==> config.mk <==
export PLATFORM = asap7
export DESIGN_NAME = uart_tx_arbiter_flat
export DESIGN_NICKNAME = d
export VERILOG_FILES = /design/src/rtl/uart_tx_arbiter_if.sv /design/src/rtl/uart_tx_arbiter.sv /design/src/flat_wrapper.sv
export SDC_FILE = /design/constraint.sdc
export NUM_CORES = 1
export LEC_CHECK = 0
export ABC_AREA = 1
export BUFFER_PORTS_ARGS = -buffer_cell BUFx2_ASAP7_75t_R
export CAP_MARGIN = 20
export CORE_MARGIN = 1
export CORE_UTILIZATION = 40
export CORNER = BC
export CTS_CLUSTER_SIZE = 14
export DETAILED_ROUTE_END_ITERATION = 10
export GPL_ROUTABILITY_DRIVEN = 1
export PLACE_DENSITY = 0.79
export SYNTH_ARGS = -nofsm -noshare
export SYNTH_HDL_FRONTEND = slang
export SYNTH_SLANG_ARGS = --single-unit
export TNS_END_PERCENT = 10
==> constraint.sdc <==
# times in ps, capacitances in fF
create_clock -name clk_i -period 169 [get_ports clk_i]
set_input_delay 0 -clock clk_i [delete_from_list [all_inputs] [get_ports clk_i]]
set_output_delay 0 -clock clk_i [all_outputs]
set_load 0.5 [all_outputs]
==> src/rtl/uart_tx_arbiter_if.sv <==
// Handshake bundle shared by the byte-stream requesters, the transmit
// arbiter and the uart transmitter's data input.
interface uart_tx_arbiter_if #(
   parameter int NUM_REQ = 4
);
   logic                 en_i;
   logic [NUM_REQ-1:0]   req_valid_i;
   logic [NUM_REQ*8-1:0] req_data_i;
   logic [NUM_REQ-1:0]   req_last_i;
   logic [NUM_REQ-1:0]   req_ready_o;
   logic                 tx_data_valid_o;
   logic [7:0]           tx_data_o;
   logic                 tx_data_ready_i;
   logic [NUM_REQ-1:0]   grant_o;
   logic                 busy_o;

   // Requesters and uart: drive requests and tx ready, observe grants
   modport master (
      output en_i, req_valid_i, req_data_i, req_last_i, tx_data_ready_i,
      input  req_ready_o, tx_data_valid_o, tx_data_o, grant_o, busy_o
   );

   // Arbiter: consumes requests and tx ready, produces the shared channel
   modport slave (
      input  en_i, req_valid_i, req_data_i, req_last_i, tx_data_ready_i,
      output req_ready_o, tx_data_valid_o, tx_data_o, grant_o, busy_o
   );
endinterface

==> src/rtl/uart_tx_arbiter.sv <==
// Round-robin packet arbiter that shares one uart transmit channel between
// NUM_REQ byte-stream requesters. A grant is held until the granted
// requester's last byte is accepted, so packets never interleave. An optional
// header byte (HDR_BASE + requester index) precedes each packet.
module uart_tx_arbiter #(
   parameter int         NUM_REQ  = 4,
   parameter bit         HDR_EN   = 1'b1,
   parameter logic [7:0] HDR_BASE = 8'hA0
) (
   input  logic             clk_i,
   input  logic             rst_i,
   uart_tx_arbiter_if.slave io
);
   localparam int IDX_W = $clog2(NUM_REQ);

   typedef enum logic [1:0] {
      IDLE   = 2'd0,
      HEADER = 2'd1,
      DATA   = 2'd2
   } state_t;

   state_t             state_q, state_d;
   logic [IDX_W-1:0]   idx_q, idx_d;
   logic [IDX_W-1:0]   ptr_q, ptr_d;
   logic [IDX_W-1:0]   pick_idx;
   logic               pick_vld;
   logic [7:0]         req_byte [NUM_REQ];
   logic [NUM_REQ-1:0] ready;
   logic [NUM_REQ-1:0] grant;
   logic               tx_valid;
   logic [7:0]         tx_data;

   // (base + off) modulo NUM_REQ; off never exceeds NUM_REQ-1
   function automatic logic [IDX_W-1:0] wrap_idx(input int base, input int off);
      int s;
      s = base + off;
      if (s >= NUM_REQ) s = s - NUM_REQ;
      return IDX_W'(s);
   endfunction

   // Split the flat data bus into one byte per requester
   always_comb begin
      for (int k = 0; k < NUM_REQ; k++) begin
         req_byte[k] = io.req_data_i[k*8 +: 8];
      end
   end

   // First valid requester at or above the pointer, wrapping; walking the
   // offsets downward lets the smallest offset win without an early exit
   always_comb begin
      pick_vld = 1'b0;
      pick_idx = '0;
      for (int i = NUM_REQ - 1; i >= 0; i--) begin
         if (io.req_valid_i[wrap_idx(int'(ptr_q), i)]) begin
            pick_vld = 1'b1;
            pick_idx = wrap_idx(int'(ptr_q), i);
         end
      end
   end

   // State, granted index and round-robin pointer
   always_ff @(posedge clk_i or posedge rst_i) begin
      if (rst_i) begin
         state_q <= IDLE;
         idx_q   <= '0;
         ptr_q   <= '0;
      end else begin
         state_q <= state_d;
         idx_q   <= idx_d;
         ptr_q   <= ptr_d;
      end
   end

   // Next state and channel muxing; grant and outputs derive from state so
   // an asynchronous reset silences the channel in the same cycle
   always_comb begin
      state_d  = state_q;
      idx_d    = idx_q;
      ptr_d    = ptr_q;
      tx_valid = 1'b0;
      tx_data  = 8'h00;
      ready    = '0;
      grant    = '0;
      unique case (state_q)
         IDLE: begin
            if (io.en_i && pick_vld) begin
               idx_d   = pick_idx;
               ptr_d   = wrap_idx(int'(pick_idx), 1);
               state_d = HDR_EN ? HEADER : DATA;
            end
         end
         HEADER: begin
            grant[idx_q] = 1'b1;
            tx_valid     = 1'b1;
            tx_data      = HDR_BASE + 8'(idx_q);
            if (io.tx_data_ready_i) state_d = DATA;
         end
         DATA: begin
            grant[idx_q] = 1'b1;
            tx_valid     = io.req_valid_i[idx_q];
            tx_data      = io.req_valid_i[idx_q] ? req_byte[idx_q] : 8'h00;
            ready[idx_q] = io.tx_data_ready_i;
            if (io.req_valid_i[idx_q] && io.tx_data_ready_i && io.req_last_i[idx_q]) begin
               state_d = IDLE;
            end
         end
         default: state_d = IDLE;
      endcase
   end

   assign io.req_ready_o     = ready;
   assign io.grant_o         = grant;
   assign io.tx_data_valid_o = tx_valid;
   assign io.tx_data_o       = tx_data;
   assign io.busy_o          = (state_q != IDLE);

endmodule
==> src/flat_wrapper.sv <==
// flat-port wrapper written by rule: the top's interface ports become plain ports
module uart_tx_arbiter_flat 
#(
   parameter int         NUM_REQ  = 4,
   parameter bit         HDR_EN   = 1'b1,
   parameter logic [7:0] HDR_BASE = 8'hA0
)
  (clk_i, rst_i, io_en_i, io_req_valid_i, io_req_data_i, io_req_last_i, io_tx_data_ready_i, io_req_ready_o, io_tx_data_valid_o, io_tx_data_o, io_grant_o, io_busy_o);
  uart_tx_arbiter_if #(.NUM_REQ(NUM_REQ)) io_i ();
  input  logic clk_i;
  input  logic rst_i;
  input wire logic [$bits(io_i.en_i)-1:0] io_en_i;
  input wire logic [$bits(io_i.req_valid_i)-1:0] io_req_valid_i;
  input wire logic [$bits(io_i.req_data_i)-1:0] io_req_data_i;
  input wire logic [$bits(io_i.req_last_i)-1:0] io_req_last_i;
  input wire logic [$bits(io_i.tx_data_ready_i)-1:0] io_tx_data_ready_i;
  output wire logic [$bits(io_i.req_ready_o)-1:0] io_req_ready_o;
  output wire logic [$bits(io_i.tx_data_valid_o)-1:0] io_tx_data_valid_o;
  output wire logic [$bits(io_i.tx_data_o)-1:0] io_tx_data_o;
  output wire logic [$bits(io_i.grant_o)-1:0] io_grant_o;
  output wire logic [$bits(io_i.busy_o)-1:0] io_busy_o;
  assign io_i.en_i = io_en_i;
  assign io_i.req_valid_i = io_req_valid_i;
  assign io_i.req_data_i = io_req_data_i;
  assign io_i.req_last_i = io_req_last_i;
  assign io_i.tx_data_ready_i = io_tx_data_ready_i;
  assign io_req_ready_o = io_i.req_ready_o;
  assign io_tx_data_valid_o = io_i.tx_data_valid_o;
  assign io_tx_data_o = io_i.tx_data_o;
  assign io_grant_o = io_i.grant_o;
  assign io_busy_o = io_i.busy_o;
  uart_tx_arbiter #(.NUM_REQ(NUM_REQ), .HDR_EN(HDR_EN), .HDR_BASE(HDR_BASE)) u_core (.clk_i(clk_i), .rst_i(rst_i), .io(io_i));
endmodule
* Word level (Yosys, flattened, before mapping)
Cells that the tools add are included.
** Storage, ports and cells
- Input port bits :: 44
- Memories :: 0
- Output and inout port bits :: 18
- ROM bits :: 0
- RAM bits :: 0
- Bits in registers :: 6
- Latch bits :: 0
** Operators by class
- $mul :: 0
- Magnitude comparators :: 12
- Bitwise gates (word level) :: 2
- Shifts and indexed selects :: 0
- Divide/modulo/power cells :: 0
- $add $sub $neg :: 10
- Reductions and logical operators :: 9
- Equal/unequal tests :: 5
- Multiplexer cells :: 39
** Operators by type and width (number)
- $mux 2 :: 12
- $mux 8 :: 3
- $bmux 8 s2 :: 1
- $pmux 8 s2 :: 1
- $ge 3x3->1 const B :: 5
- $lt 2x3->1 const B :: 5
- $bmux 1 s2 :: 6
- $mux 1 :: 11
- $sub 2x1->2 const B :: 5
- $add 8x2->8 const A :: 1
- $mux 4 :: 2
- $add 2x1->3 const B :: 2
- $add 2x2->3 const B :: 2
- $pmux 2 s3 :: 1
- $and 4x4->4 :: 1
- $logic_and 1x1->1 :: 4
- $ne 2x1->1 const B :: 2
- $ge 2x3->1 const B :: 1
- $not 2->3 :: 1
- $reduce_and 3->1 :: 1
- $demux 1 s2 :: 1
- $eq 2x1->1 const B :: 1
- $eq 2x2->1 const B :: 1
- $ge 2x1->1 const B :: 1
- 6 further kinds :: 6

* Depth between registers and ports, before layout
Gate-level depths: netlist of the first run.
- Depth in word-level cells :: 12
- Gate-level depth with buffers :: 10

* Worst setup path before layout of the first run
Ideal clock, no wire load.
- Path type :: reg-to-reg
- From :: register u_core.ptr_q[0]
- To :: register u_core.ptr_q[1]
- Cell stages (with the launch flop) :: 10
- Path slack :: -15.7 ps
- Library setup time :: 15.2 ps
- Buffers on the path :: 2
- Data required time :: 153.8 ps
- Arrival time :: 169.6 ps
- Cell sequence :: DFFASRHQNx1 > BUFx6f > BUFx12f > OAI21x1 > NOR2x2 > AOI21x1 > NAND2x2 > NOR2x1 > NAND3x1 > OAI21x1
** Between the ends
- Longest elaborated chain between the ends :: 12
- Elaborated cells on any way between the ends :: 37
** RTL lines
- from (decl) :: line uart_tx_arbiter.sv:24 : logic [IDX_W-1:0] ptr_q, ptr_d;
- from (signal assigned) :: line uart_tx_arbiter.sv:70 : ptr_q <= ptr_d;
- $add 2x2->3 :: line uart_tx_arbiter.sv:36 : s = base + off;
- $ge 3x3->1 / $sub 2x1->2 (equally long branches) :: line uart_tx_arbiter.sv:37 : if (s >= NUM_REQ) s = s - NUM_REQ;
- $mux 2 :: line uart_tx_arbiter.sv:37
- $bmux 1 s2 :: line uart_tx_arbiter.sv:54 : if (io.req_valid_i[wrap_idx(int'(ptr_q), i)]) begin
- $mux 1 (implied by the code) :: line uart_tx_arbiter.sv:54
- $mux 2 (4 in series) :: line uart_tx_arbiter.sv:54
- $add 2x1->3 :: line uart_tx_arbiter.sv:36
- $ge 3x3->1 / $sub 2x1->2 (equally long branches) :: line uart_tx_arbiter.sv:37
- $mux 2 :: line uart_tx_arbiter.sv:37
Several ways; a longest one is shown, not always the timed one. The select of a mux whose other input is x is not followed.
A chain may end at the register's enable or synchronous reset.

* Worst setup path after layout of the first run
Ends and elaborated chain as after synthesis.

==> flow_metrics.py, run 1 <==
metrics = {
    "power_and_ir_drop": {
        "p_leak_nw": 14.8,
        "peakVddDrop_uv": 11300,
        "p_per_area_nw_per_um2": 50900,
    },
    "clock_tree": {
        "cts_root_buf": "BUFx2",
        "htreeDepth": 1,
        "cts_tree": "built",
        "clk_latency_ps": 26,
        "clockBufferDepth": 2,
        "numCtsBuffers": 3,
        "cts.sinks": 6,
        "path_clk_slew_ps": 9,
    },
    "detailed_routing": {
        "drt-initial-drc-count": 15,
        "dr_wl_m3_um": 189,
        "detail-route-antenna-nets": 0,
        "routed-wl-m4_um": 53,
        "wl_per_cell_um": 1.46,
        "dr.pass1.iters": 2,
        "routed_wl_um": 413,
        "dr_total_vias": 1612,
        "drt-m2-wl_um": 150,
        "via_per_inst": 5.72,
        "post-route-drc-count": 0,
    },
    "final_layout": {
        "syn_to_final_growth_pct": 55.2,
        "fin_cells": 282,
        "layout-drive-gt1-share": 0.483,
        "post-route-util": 0.642,
        "n_antenna_cell": 0,
        "layout_common_cells": "61 x BUFx2, 25 x BUFx3, 22 x NOR2x1",
        "layout_commonest_cell": "BUFx2",
        "finalNetCount": 282,
    },
    "hold_path": {
        "hp-class": "input pin to register",
    },
    "logic_synthesis": {
        "syn-cell-area_um2": 16.1,
        "synth_comb_area_leader": "compound AO/OA/AOI/OAI gates",
        "synth_warnings": 1,
        "ys_seq_elements": 6,
        "yosys.area_share.simple": 0.344,
        "yosysSeqAreaShare": 0.141,
        "syn_area_per_cell_um2": 0.113,
        "synth_compound_area_frac": 0.386,
        "synthCells": 143,
        "synth_cell_types": 28,
        "synthAdderAreaFrac": 0,
        "synth-xor-area-share": 0.0217,
    },
    "critical_path": {
        "critPathLaunchType": "register",
        "rr_endpoint": "u_core.ptr_q[1]$_DFFE_PP0P_",
        "crit_start": "u_core.ptr_q[0]$_DFFE_PP0P_",
        "rr_worst_depth": 11,
        "r2r-start": "u_core.ptr_q[0]$_DFFE_PP0P_",
        "r2r_setup_slack_ps": -21,
        "worstSetupEndpoint": "u_core.ptr_q[1]$_DFFE_PP0P_",
        "crit_required_ps": 182,
        "path_max_fanout": 11,
        "crit_path_end_kind": "register",
        "crit_type": "register to register",
        "crit_arrival_ps": 203,
    },
    "sta": {
        "period_needed_ps": 190,
        "tightest_slew_ps": 36.1,
        "setup_ws_ps": -20.8,
        "max_freq_mhz": 5270,
        "rsz0062_at_grt": "yes",
        "slew_headroom": 0.887,
        "fin_skew_ps": 0.932,
        "min_period_over_period": 1.12,
        "maxSlewViolCount": 0,
        "setup_viol": 14,
        "finalHoldViolations": 0,
    },
    "die": {
        "core-area_um2": 38.9,
        "die_w_um": 8.34,
        "dieArea_um2": 69.6,
        "die_h_um": 8.34,
        "rows": 23,
        "ios": 62,
        "start_util": 0.414,
    },
    "global_routing": {
        "gr-total-overflow": 0,
        "track_usage": 0.0755,
        "grt_pass1_vias": 1585,
        "grt_pass1_wl_um": 676,
        "grt_max_degree": 12,
    },
    "status": {
        "violations": "setup timing",
        "run_status": "finished with violations",
    },
    "flow_run": {
        "drv_cap": 0,
    },
    "placed_design": {
        "gp_congestion": 0.513,
        "hpwl_um": 367,
        "dp_cells": 274,
        "port_buffers": 61,
    },
}
==> registers in the layout (all words and copies together), names as in the netlist <==
| register | count |
|---|---|
| u_core.idx_q | 2 |
| u_core.ptr_q | 2 |
| u_core.state_q | 2 |
==> worst min path at each step <==
stage,from,end,slack (ps),cells past startpoint
floorplan,rst_i,u_core.idx_q[0]$_DFFE_PP0P_,-2,1
global placement,rst_i,u_core.idx_q[1]$_DFFE_PP0P_,9,2
detailed placement,rst_i,u_core.idx_q[1]$_DFFE_PP0P_,9,2
CTS,io_req_last_i[2],u_core.state_q[1]$_DFFE_PP0P_,1,4
global route,io_req_last_i[2],u_core.state_q[1]$_DFFE_PP0P_,3,4
finish,io_req_last_i[2],u_core.state_q[1]$_DFFE_PP0P_,0.7,4
==> critical path, cell delays in order (launching register included) <==
cell	delay, ps
DFFASRHQNx1	41
BUFx6f	20
INVx6	10
BUFx6f	13
NAND2x1	7
NAND2x1	10
NOR2x1	9
NOR2x1	10
AOI21x1	11
NOR2x1	15
NOR3x1	15
OAI21x1	11
==> through the flow <==
stage | setup TNS [ps] | hold slack (ps) | total power, mW | cell area (um^2) | setup slack (ps)
3_3_place_gp | -66.9 | 8.90 | 1.19 | 24.1 | -16.6
3_5_place_dp | -79.4 | 8.70 | 1.20 | 24.1 | -19.0
5_1_grt | -339 | 2.56 | 1.32 | 25.0 | -28.1
6_report | -249 | 0.692 | 1.27 | 25.0 | -20.8
4_1_cts | -244 | 1.09 | 1.28 | 25.0 | -22.0
2_1_floorplan | -57.1 | -2.38 | 0.892 | 16.3 | -15.5
==> cell type report <==
type                            instances  area (um^2)
Fill cell                             226         13.9
Tie cell                                6        0.262
Clock buffer                            3        0.219
Sequential cell                         6         2.27
Timing Repair Buffer                   92         7.73
Multi-Input combinational cell        110         12.2
Inverter                               19        0.904
Tap cell                               46         1.34
==> where the power goes <==
part / switching (mW) / internal [mW]
Clock: 0.0181 / 0.0235
Sequential: 0.0190 / 0.0932
Combinational: 0.583 / 0.534
Total: 0.620 / 0.650
==> cells by family after synthesis <==
kind of cell,count (synthesis)
other,1
AOI/OAI and AO/OA,49
xor gates and xnor gates,2
buffers and inverters,26
DFF,6
and+or+nand+nor,59
==> metal layers <==
metal / GRT usage / vias to the layer above / share of wire
M1: - / 663 / -
M2: 0.163 / 804 / 0.36
M3: 0.154 / 122 / 0.46
M4: 0.0242 / 23 / 0.13
M5: 0.0254 / 0 / 0.048
M6: 0 / 0 / 0
M7: 0 / - / 0
==> cells in the mapped netlist <==
cell type     n  share of area
AND2x2        8          0.043
AND3x1        5          0.027
AO21x1        6          0.033
AO221x1       1         0.0091
AO22x1        6          0.049
AOI21x1      11          0.080
AOI221x1      3          0.038
AOI22x1       8          0.072
BUFx12f       1          0.016
BUFx2         5          0.023
BUFx6f        1         0.0091
DFFASRHQNx1   6           0.14
INVx1        18          0.049
INVx6         1         0.0072
NAND2x1      16          0.087
NAND2x2       3          0.027
NAND3x1       1          0.010
NOR2x1       22           0.12
NOR2x2        1         0.0091
NOR3x1        1          0.010
OA21x2        2          0.013
OAI21x1       9          0.065
OAI22x1       3          0.027
OR2x2         1         0.0054
OR3x1         1         0.0054
TIEHIx1       1         0.0027
XNOR2x1       1          0.011
XOR2x1        1          0.011
==> what timing repair did <==
| item | 4_1_cts | 5_1_grt |
|---|---|---|
| resized for setup | 10 | 0 |
| pin swaps | 6 | 2 |
| setup buffers | 2 | 0 |
| setup endpoints to repair | 14 | 15 |
| endpoints found under the hold margin | 7 | 0 |
| hold buffers | 3 | 0 |
Note: power is estimated with default switching activity, not from simulation.
==> run 2: changes to the inputs <==
Settings changed: CAP_MARGIN 20 to 0, CORE_ASPECT_RATIO set to 0.9.
==> run 2 against run 1 <==
  * The run still ends with setup timing unresolved
  * Hold slack improved by 0.11 ps
  * First-iteration DRC count fell by 67%
  * Wire length rose by 5.8%
  * Sequential power rose by 4%
  * Count of clock-buffer cells in the layout did not move
  * Flip-flop and latch count did not move
  * Clock power fell by 2%
  * Critical path depth fell by 3
  * Non-clock buffer count rose by 1
  * Highest routed layer unchanged
==> flow_metrics.py, run 2 (same netlist as run 1, synthesis figures left out) <==
metrics = {
    "die": {
        "die_w_um": 8.69,
        "rows": 21,
        "start_util": 0.427,
        "ios": 62,
        "core-area_um2": 37.7,
        "dieArea_um2": 69.6,
        "die_h_um": 8.02,
    },
    "final_layout": {
        "layout_commonest_cell": "BUFx2",
        "fillCellCount": 222,
        "layout_common_cells": "59 x BUFx2, 29 x BUFx3, 22 x NOR2x1",
        "layout-drive-gt1-share": 0.489,
        "finalNetCount": 283,
        "seq_area_um2": 2.27,
        "n_antenna_cell": 0,
        "finalInstanceArea_um2": 25.0,
        "multi_input_area_um2": 12.3,
        "largestRegisters": "u_core.idx_q: 2 flops, u_core.ptr_q: 2 flops, u_core.state_q: 2 flops",
        "syn_to_final_growth_pct": 55.2,
    },
    "detailed_routing": {
        "drt-initial-drc-count": 5,
        "wl_per_cell_um": 1.57,
        "drt-m2-wl_um": 177,
        "post-route-drc-count": 0,
        "dr.pass1.iters": 4,
        "dr_total_vias": 1661,
        "routed-wl-m4_um": 64,
        "detail-route-antenna-nets": 0,
        "via_per_inst": 5.95,
        "routed_wl_um": 437,
        "dr_wl_m3_um": 185,
    },
    "global_routing": {
        "grt_pass1_vias": 1557,
        "gr-total-overflow": 0,
        "track_usage": 0.0776,
        "grt_pass1_wl_um": 714,
        "grt_max_degree": 12,
    },
    "clock_tree": {
        "cts_tree": "built",
        "path_clk_slew_ps": 9,
        "cts_root_buf": "BUFx2",
        "htreeDepth": 1,
        "numCtsBuffers": 3,
        "clockBufferDepth": 2,
        "clk_latency_ps": 26,
        "cts.sinks": 6,
    },
    "status": {
        "run_status": "finished with violations",
        "violations": "setup timing",
    },
    "sta": {
        "finalHoldViolations": 0,
        "max_freq_mhz": 5150,
        "setup_viol": 14,
        "min_period_over_period": 1.15,
        "setup_tns_ps": -256,
        "setup_ws_ps": -25.2,
        "rsz0062_at_grt": "yes",
        "maxSlewViolCount": 0,
        "fin_skew_ps": 1.04,
        "period_needed_ps": 194,
        "slew_headroom": 0.877,
        "tightest_slew_ps": 39.3,
    },
    "flow_run": {
        "drv_cap": 0,
    },
    "power_and_ir_drop": {
        "sw_frac_of_total": 0.486,
        "peakVddDrop_uv": 11200,
        "p_leak_nw": 14.9,
        "intPower_mw": 0.664,
        "clkPwrFrac": 0.032,
        "power_switching_mw": 0.628,
        "p_per_area_nw_per_um2": 51700,
        "comb_power_share": 0.878,
        "sequentialPowerShare": 0.090,
    },
    "critical_path": {
        "path_max_fanout": 6,
        "crit_required_ps": 181,
        "crit_type": "register to register",
        "crit_path_end_kind": "register",
        "critPathLaunchType": "register",
        "crit_arrival_ps": 206,
    },
    "placed_design": {
        "hpwl_um": 374,
        "placed_area_um2": 23.7,
        "gp_congestion": 0.573,
        "port_buffers": 61,
    },
    "hold_path": {
        "hp-class": "input pin to register",
    },
}
[run 2: final timing paths]
check,start,end,slack (ps),cells past startpoint
setup / recovery,u_core.ptr_q[0]$_DFFE_PP0P_,u_core.ptr_q[1]$_DFFE_PP0P_,-25,8
min in group asynchronous,rst_i,u_core.ptr_q[1]$_DFFE_PP0P_,3,4
max in group asynchronous,rst_i,u_core.idx_q[0]$_DFFE_PP0P_,155,4
hold reg to reg,u_core.state_q[0]$_DFFE_PP0P_,u_core.state_q[1]$_DFFE_PP0P_,54,2
hold / removal,io_req_last_i[2],u_core.state_q[1]$_DFFE_PP0P_,0.8,4
setup reg to reg,u_core.ptr_q[0]$_DFFE_PP0P_,u_core.ptr_q[1]$_DFFE_PP0P_,-25,8
[run 2: per-stage QoR]
stage | instances | hold slack (ps) | setup slack [ps] | power, mW | utilization
after floorplan | 148 | -2.38 | -15.5 | 0.892 | -
after global placement | 269 | 8.87 | -20.8 | 1.18 | 0.629
after detailed placement | 269 | 8.80 | -24.9 | 1.18 | 0.629
after CTS | 279 | 1.37 | -22.7 | 1.29 | 0.661
after global routing | 279 | 3.16 | -31.0 | 1.34 | 0.663
final | 279 | 0.797 | -25.2 | 1.29 | 0.663
[run 2: cell type report]
cell class / instances / share of cell area
tie: 6 / 0.0105
sequential: 6 / 0.0911
timing repair buffer: 93 / 0.312
inverter: 19 / 0.0362
multi-input combinational: 110 / 0.493
clock buffer: 3 / 0.00876
tap: 42 / 0.0490
[run 2: repair_timing]
item                       4_1_cts  5_1_grt
setup endpoints to repair       15       15
setup buffers                    4        0
pin swaps                        8        2
cloned                           1        0
hold buffers                     2        0
resized for setup               13        3
hold endpoints to repair         6        0
[run 2: power groups by stage]
| stage | Clock [mW] | Combinational (mW) | Sequential, mW |
|---|---|---|---|
| floorplan | 0 | 0.772 | 0.121 |
| global placement | 0 | 1.06 | 0.116 |
| detailed placement | 0 | 1.07 | 0.117 |
| CTS | 0.0413 | 1.13 | 0.117 |
| global route | 0.0432 | 1.18 | 0.119 |
| finish | 0.0409 | 1.13 | 0.117 |
[run 2: worst max-delay path: stages, from the launching register on]
cell and delay (ps):
DFFASRHQNx1 49, BUFx3 24, NAND2x1 14, OAI21x1 15, NOR2x2 12, AOI21x1 19, INVx1 16, NOR3x1 18
OAI21x1 11
[run 2: routing by layer]
layer  track usage  up-vias  part of all wire
M1               -      664                 -
M2           0.197      865              0.41
M3           0.145      119              0.42
M4          0.0216       13              0.15
M5          0.0139        0             0.021
M6               0        0                 0
M7               0        -                 0
==> run 3: changes to the inputs <==
Settings changed: CTS_BUF_LIST set to BUFx4_ASAP7_75t_R BUFx8_ASAP7_75t_R.
==> run 3 against run 2 <==
  * The flow still finishes with violations (setup timing)
  * Critical path type is now register to output port
  * Critical path depth down 1
  * Largest cell class unchanged
  * Fmax down 1.1%
  * Utilization down 0.077 points
  * Via count down 1.3%
  * Register-to-register slack about the same
  * Clock skew down 0.27 ps
==> flow_metrics.py, run 3 (same netlist as run 1, synthesis figures left out) <==
metrics = {
    "global_routing": {
        "gr-total-overflow": 0,
        "track_usage": 0.0782,
        "grt_pass1_vias": 1573,
        "grt_pass1_wl_um": 713,
        "grt_max_degree": 13,
    },
    "detailed_routing": {
        "drt-initial-drc-count": 10,
        "via_per_inst": 5.88,
        "post-route-drc-count": 0,
        "dr_total_vias": 1640,
        "wl_per_cell_um": 1.57,
        "dr.pass1.iters": 4,
        "routed_wl_um": 438,
        "detail-route-antenna-nets": 0,
    },
    "power_and_ir_drop": {
        "power.total_mw": 1.29,
        "p_per_area_nw_per_um2": 51500,
        "peakVddDrop_uv": 11600,
        "p_leak_nw": 14.9,
    },
    "die": {
        "core-area_um2": 37.7,
        "dieArea_um2": 69.6,
        "start_util": 0.427,
        "die_w_um": 8.69,
        "ios": 62,
        "die_h_um": 8.02,
        "rows": 21,
    },
    "final_layout": {
        "layout_common_cells": "58 x BUFx2, 27 x BUFx3, 22 x NOR2x1",
        "fin_cells": 279,
        "largestRegisters": "u_core.idx_q: 2 flops, u_core.ptr_q: 2 flops, u_core.state_q: 2 flops",
        "layout_commonest_cell": "BUFx2",
        "layout-drive-gt1-share": 0.485,
        "n_antenna_cell": 0,
        "syn_to_final_growth_pct": 55.0,
        "finalNetCount": 283,
    },
    "critical_path": {
        "crit_path_top_delay_cell": "DFFASRHQNx1",
        "critPathLaunchType": "register",
        "crit_required_ps": 169,
        "crit_family": "buffers and inverters",
        "cp_cell_sequence": "BUFx3 -> AND2x4 -> AO22x2 -> OAI21x1 -> BUFx6f -> AOI21x1 -> BUFx3",
        "crit_arrival_ps": 197,
        "path_max_fanout": 4,
        "crit_top_cell": "BUFx3",
        "crit_type": "register to output port",
        "timing.critical_path.buf_inv": 3,
        "crit_path_end_kind": "output port",
        "max_stage_delay_ps": 47,
    },
    "clock_tree": {
        "htreeDepth": 1,
        "clockBufferDepth": 2,
        "cts.sinks": 6,
        "numCtsBuffers": 3,
        "cts_tree": "built",
        "clk_latency_ps": 34,
        "cts_root_buf": "BUFx4",
        "path_clk_slew_ps": 8,
    },
    "status": {
        "run_status": "finished with violations",
        "violations": "setup timing",
    },
    "sta": {
        "setup_viol": 14,
        "whs_ps": 2.45,
        "min_period_over_period": 1.16,
        "maxSlewViolCount": 0,
        "finalHoldViolations": 0,
        "setup_ws_ps": -27.5,
        "setup_tns_ps": -326,
        "period_needed_ps": 197,
        "tightest_slew_ps": 40.3,
        "fin_skew_ps": 0.764,
        "slew_headroom": 0.874,
        "max_freq_mhz": 5090,
        "rsz0062_at_grt": "yes",
    },
    "placed_design": {
        "hpwl_um": 374,
        "port_buffers": 61,
        "gp_congestion": 0.573,
        "dp_cells": 269,
    },
    "flow_run": {
        "drv_cap": 0,
    },
    "hold_path": {
        "hp-class": "input pin to asynchronous set/reset pin",
    },
}
## run 3: cell count changes in the layout (fill, tap and decap cells not counted)
cell	previous run	this run
BUFx4f	0	1
NAND2x1	14	15
BUFx3	29	27
BUFx6f	8	7
BUFx4	0	3
NAND2x2	5	4
BUFx2	59	58
## run 3: where the power goes
group | total (mW) | internal, mW | switching [mW]
registers | 0.115 | 0.0932 | 0.0220
logic | 1.11 | 0.527 | 0.583
clock network | 0.0605 | 0.0421 | 0.0185
## run 3: tightest hold or removal path, delay by kind of cell
kind / cells / cell delay (ps)
buffers and inverters: 5 / 56
## run 3: final cells by class
| type | instances | area [um^2] |
|---|---|---|
| fillers | 224 | 12.7 |
| multi-input cells | 110 | 12.2 |
| repair buffers | 93 | 7.73 |
| flip-flops and latches | 6 | 2.27 |
| well taps | 42 | 1.22 |
| inverters | 19 | 0.904 |
| clock buffers | 3 | 0.306 |
| tie cells | 6 | 0.262 |
## run 3: worst paths after layout
| check | from | endpoint | slack [ps] | cells after the start |
|---|---|---|---|---|
| setup / recovery | u_core.idx_q[1]$_DFFE_PP0P_ | io_tx_data_o[2] | -28 | 7 |
| hold / removal | rst_i | u_core.idx_q[1]$_DFFE_PP0P_ | 2 | 5 |
| setup reg to reg | u_core.ptr_q[0]$_DFFE_PP0P_ | u_core.ptr_q[1]$_DFFE_PP0P_ | -27 | 11 |
| hold reg to reg | u_core.state_q[0]$_DFFE_PP0P_ | u_core.state_q[1]$_DFFE_PP0P_ | 55 | 2 |
| max in group asynchronous | rst_i | u_core.ptr_q[1]$_DFFE_PP0P_ | 155 | 5 |
| min in group clk_i | io_req_last_i[0] | u_core.state_q[1]$_DFFE_PP0P_ | 5 | 5 |
## run 3: routing by layer
metal / global-route usage / wire length (um) / part of all wire / vias up
M1: - / - / - / 664
M4: 0.0262 / 65 / 0.15 / 14
M6: 0 / 0 / 0 / 0
M7: 0 / 0 / 0 / -
M5: 0.0206 / 13 / 0.030 / 0
M3: 0.143 / 184 / 0.42 / 128
M2: 0.192 / 175 / 0.40 / 834
## run 3: metrics by stage
step                 util  area, um^2  worst slack, ps
detailed placement  0.629        23.7            -24.9
global route        0.662        24.9            -32.9
finish              0.662        24.9            -27.5
CTS                 0.662        24.9            -27.6
global placement    0.629        23.7            -20.8
floorplan               -        16.3            -15.5
## run 3: what timing repair did
action | CTS | global route
hold endpoints to repair | 8 | 0
pin swaps | 5 | 1
resized for setup | 15 | 1
hold buffers | 6 | 0
setup buffers | 1 | 0
endpoints found under the setup margin | 15 | 16
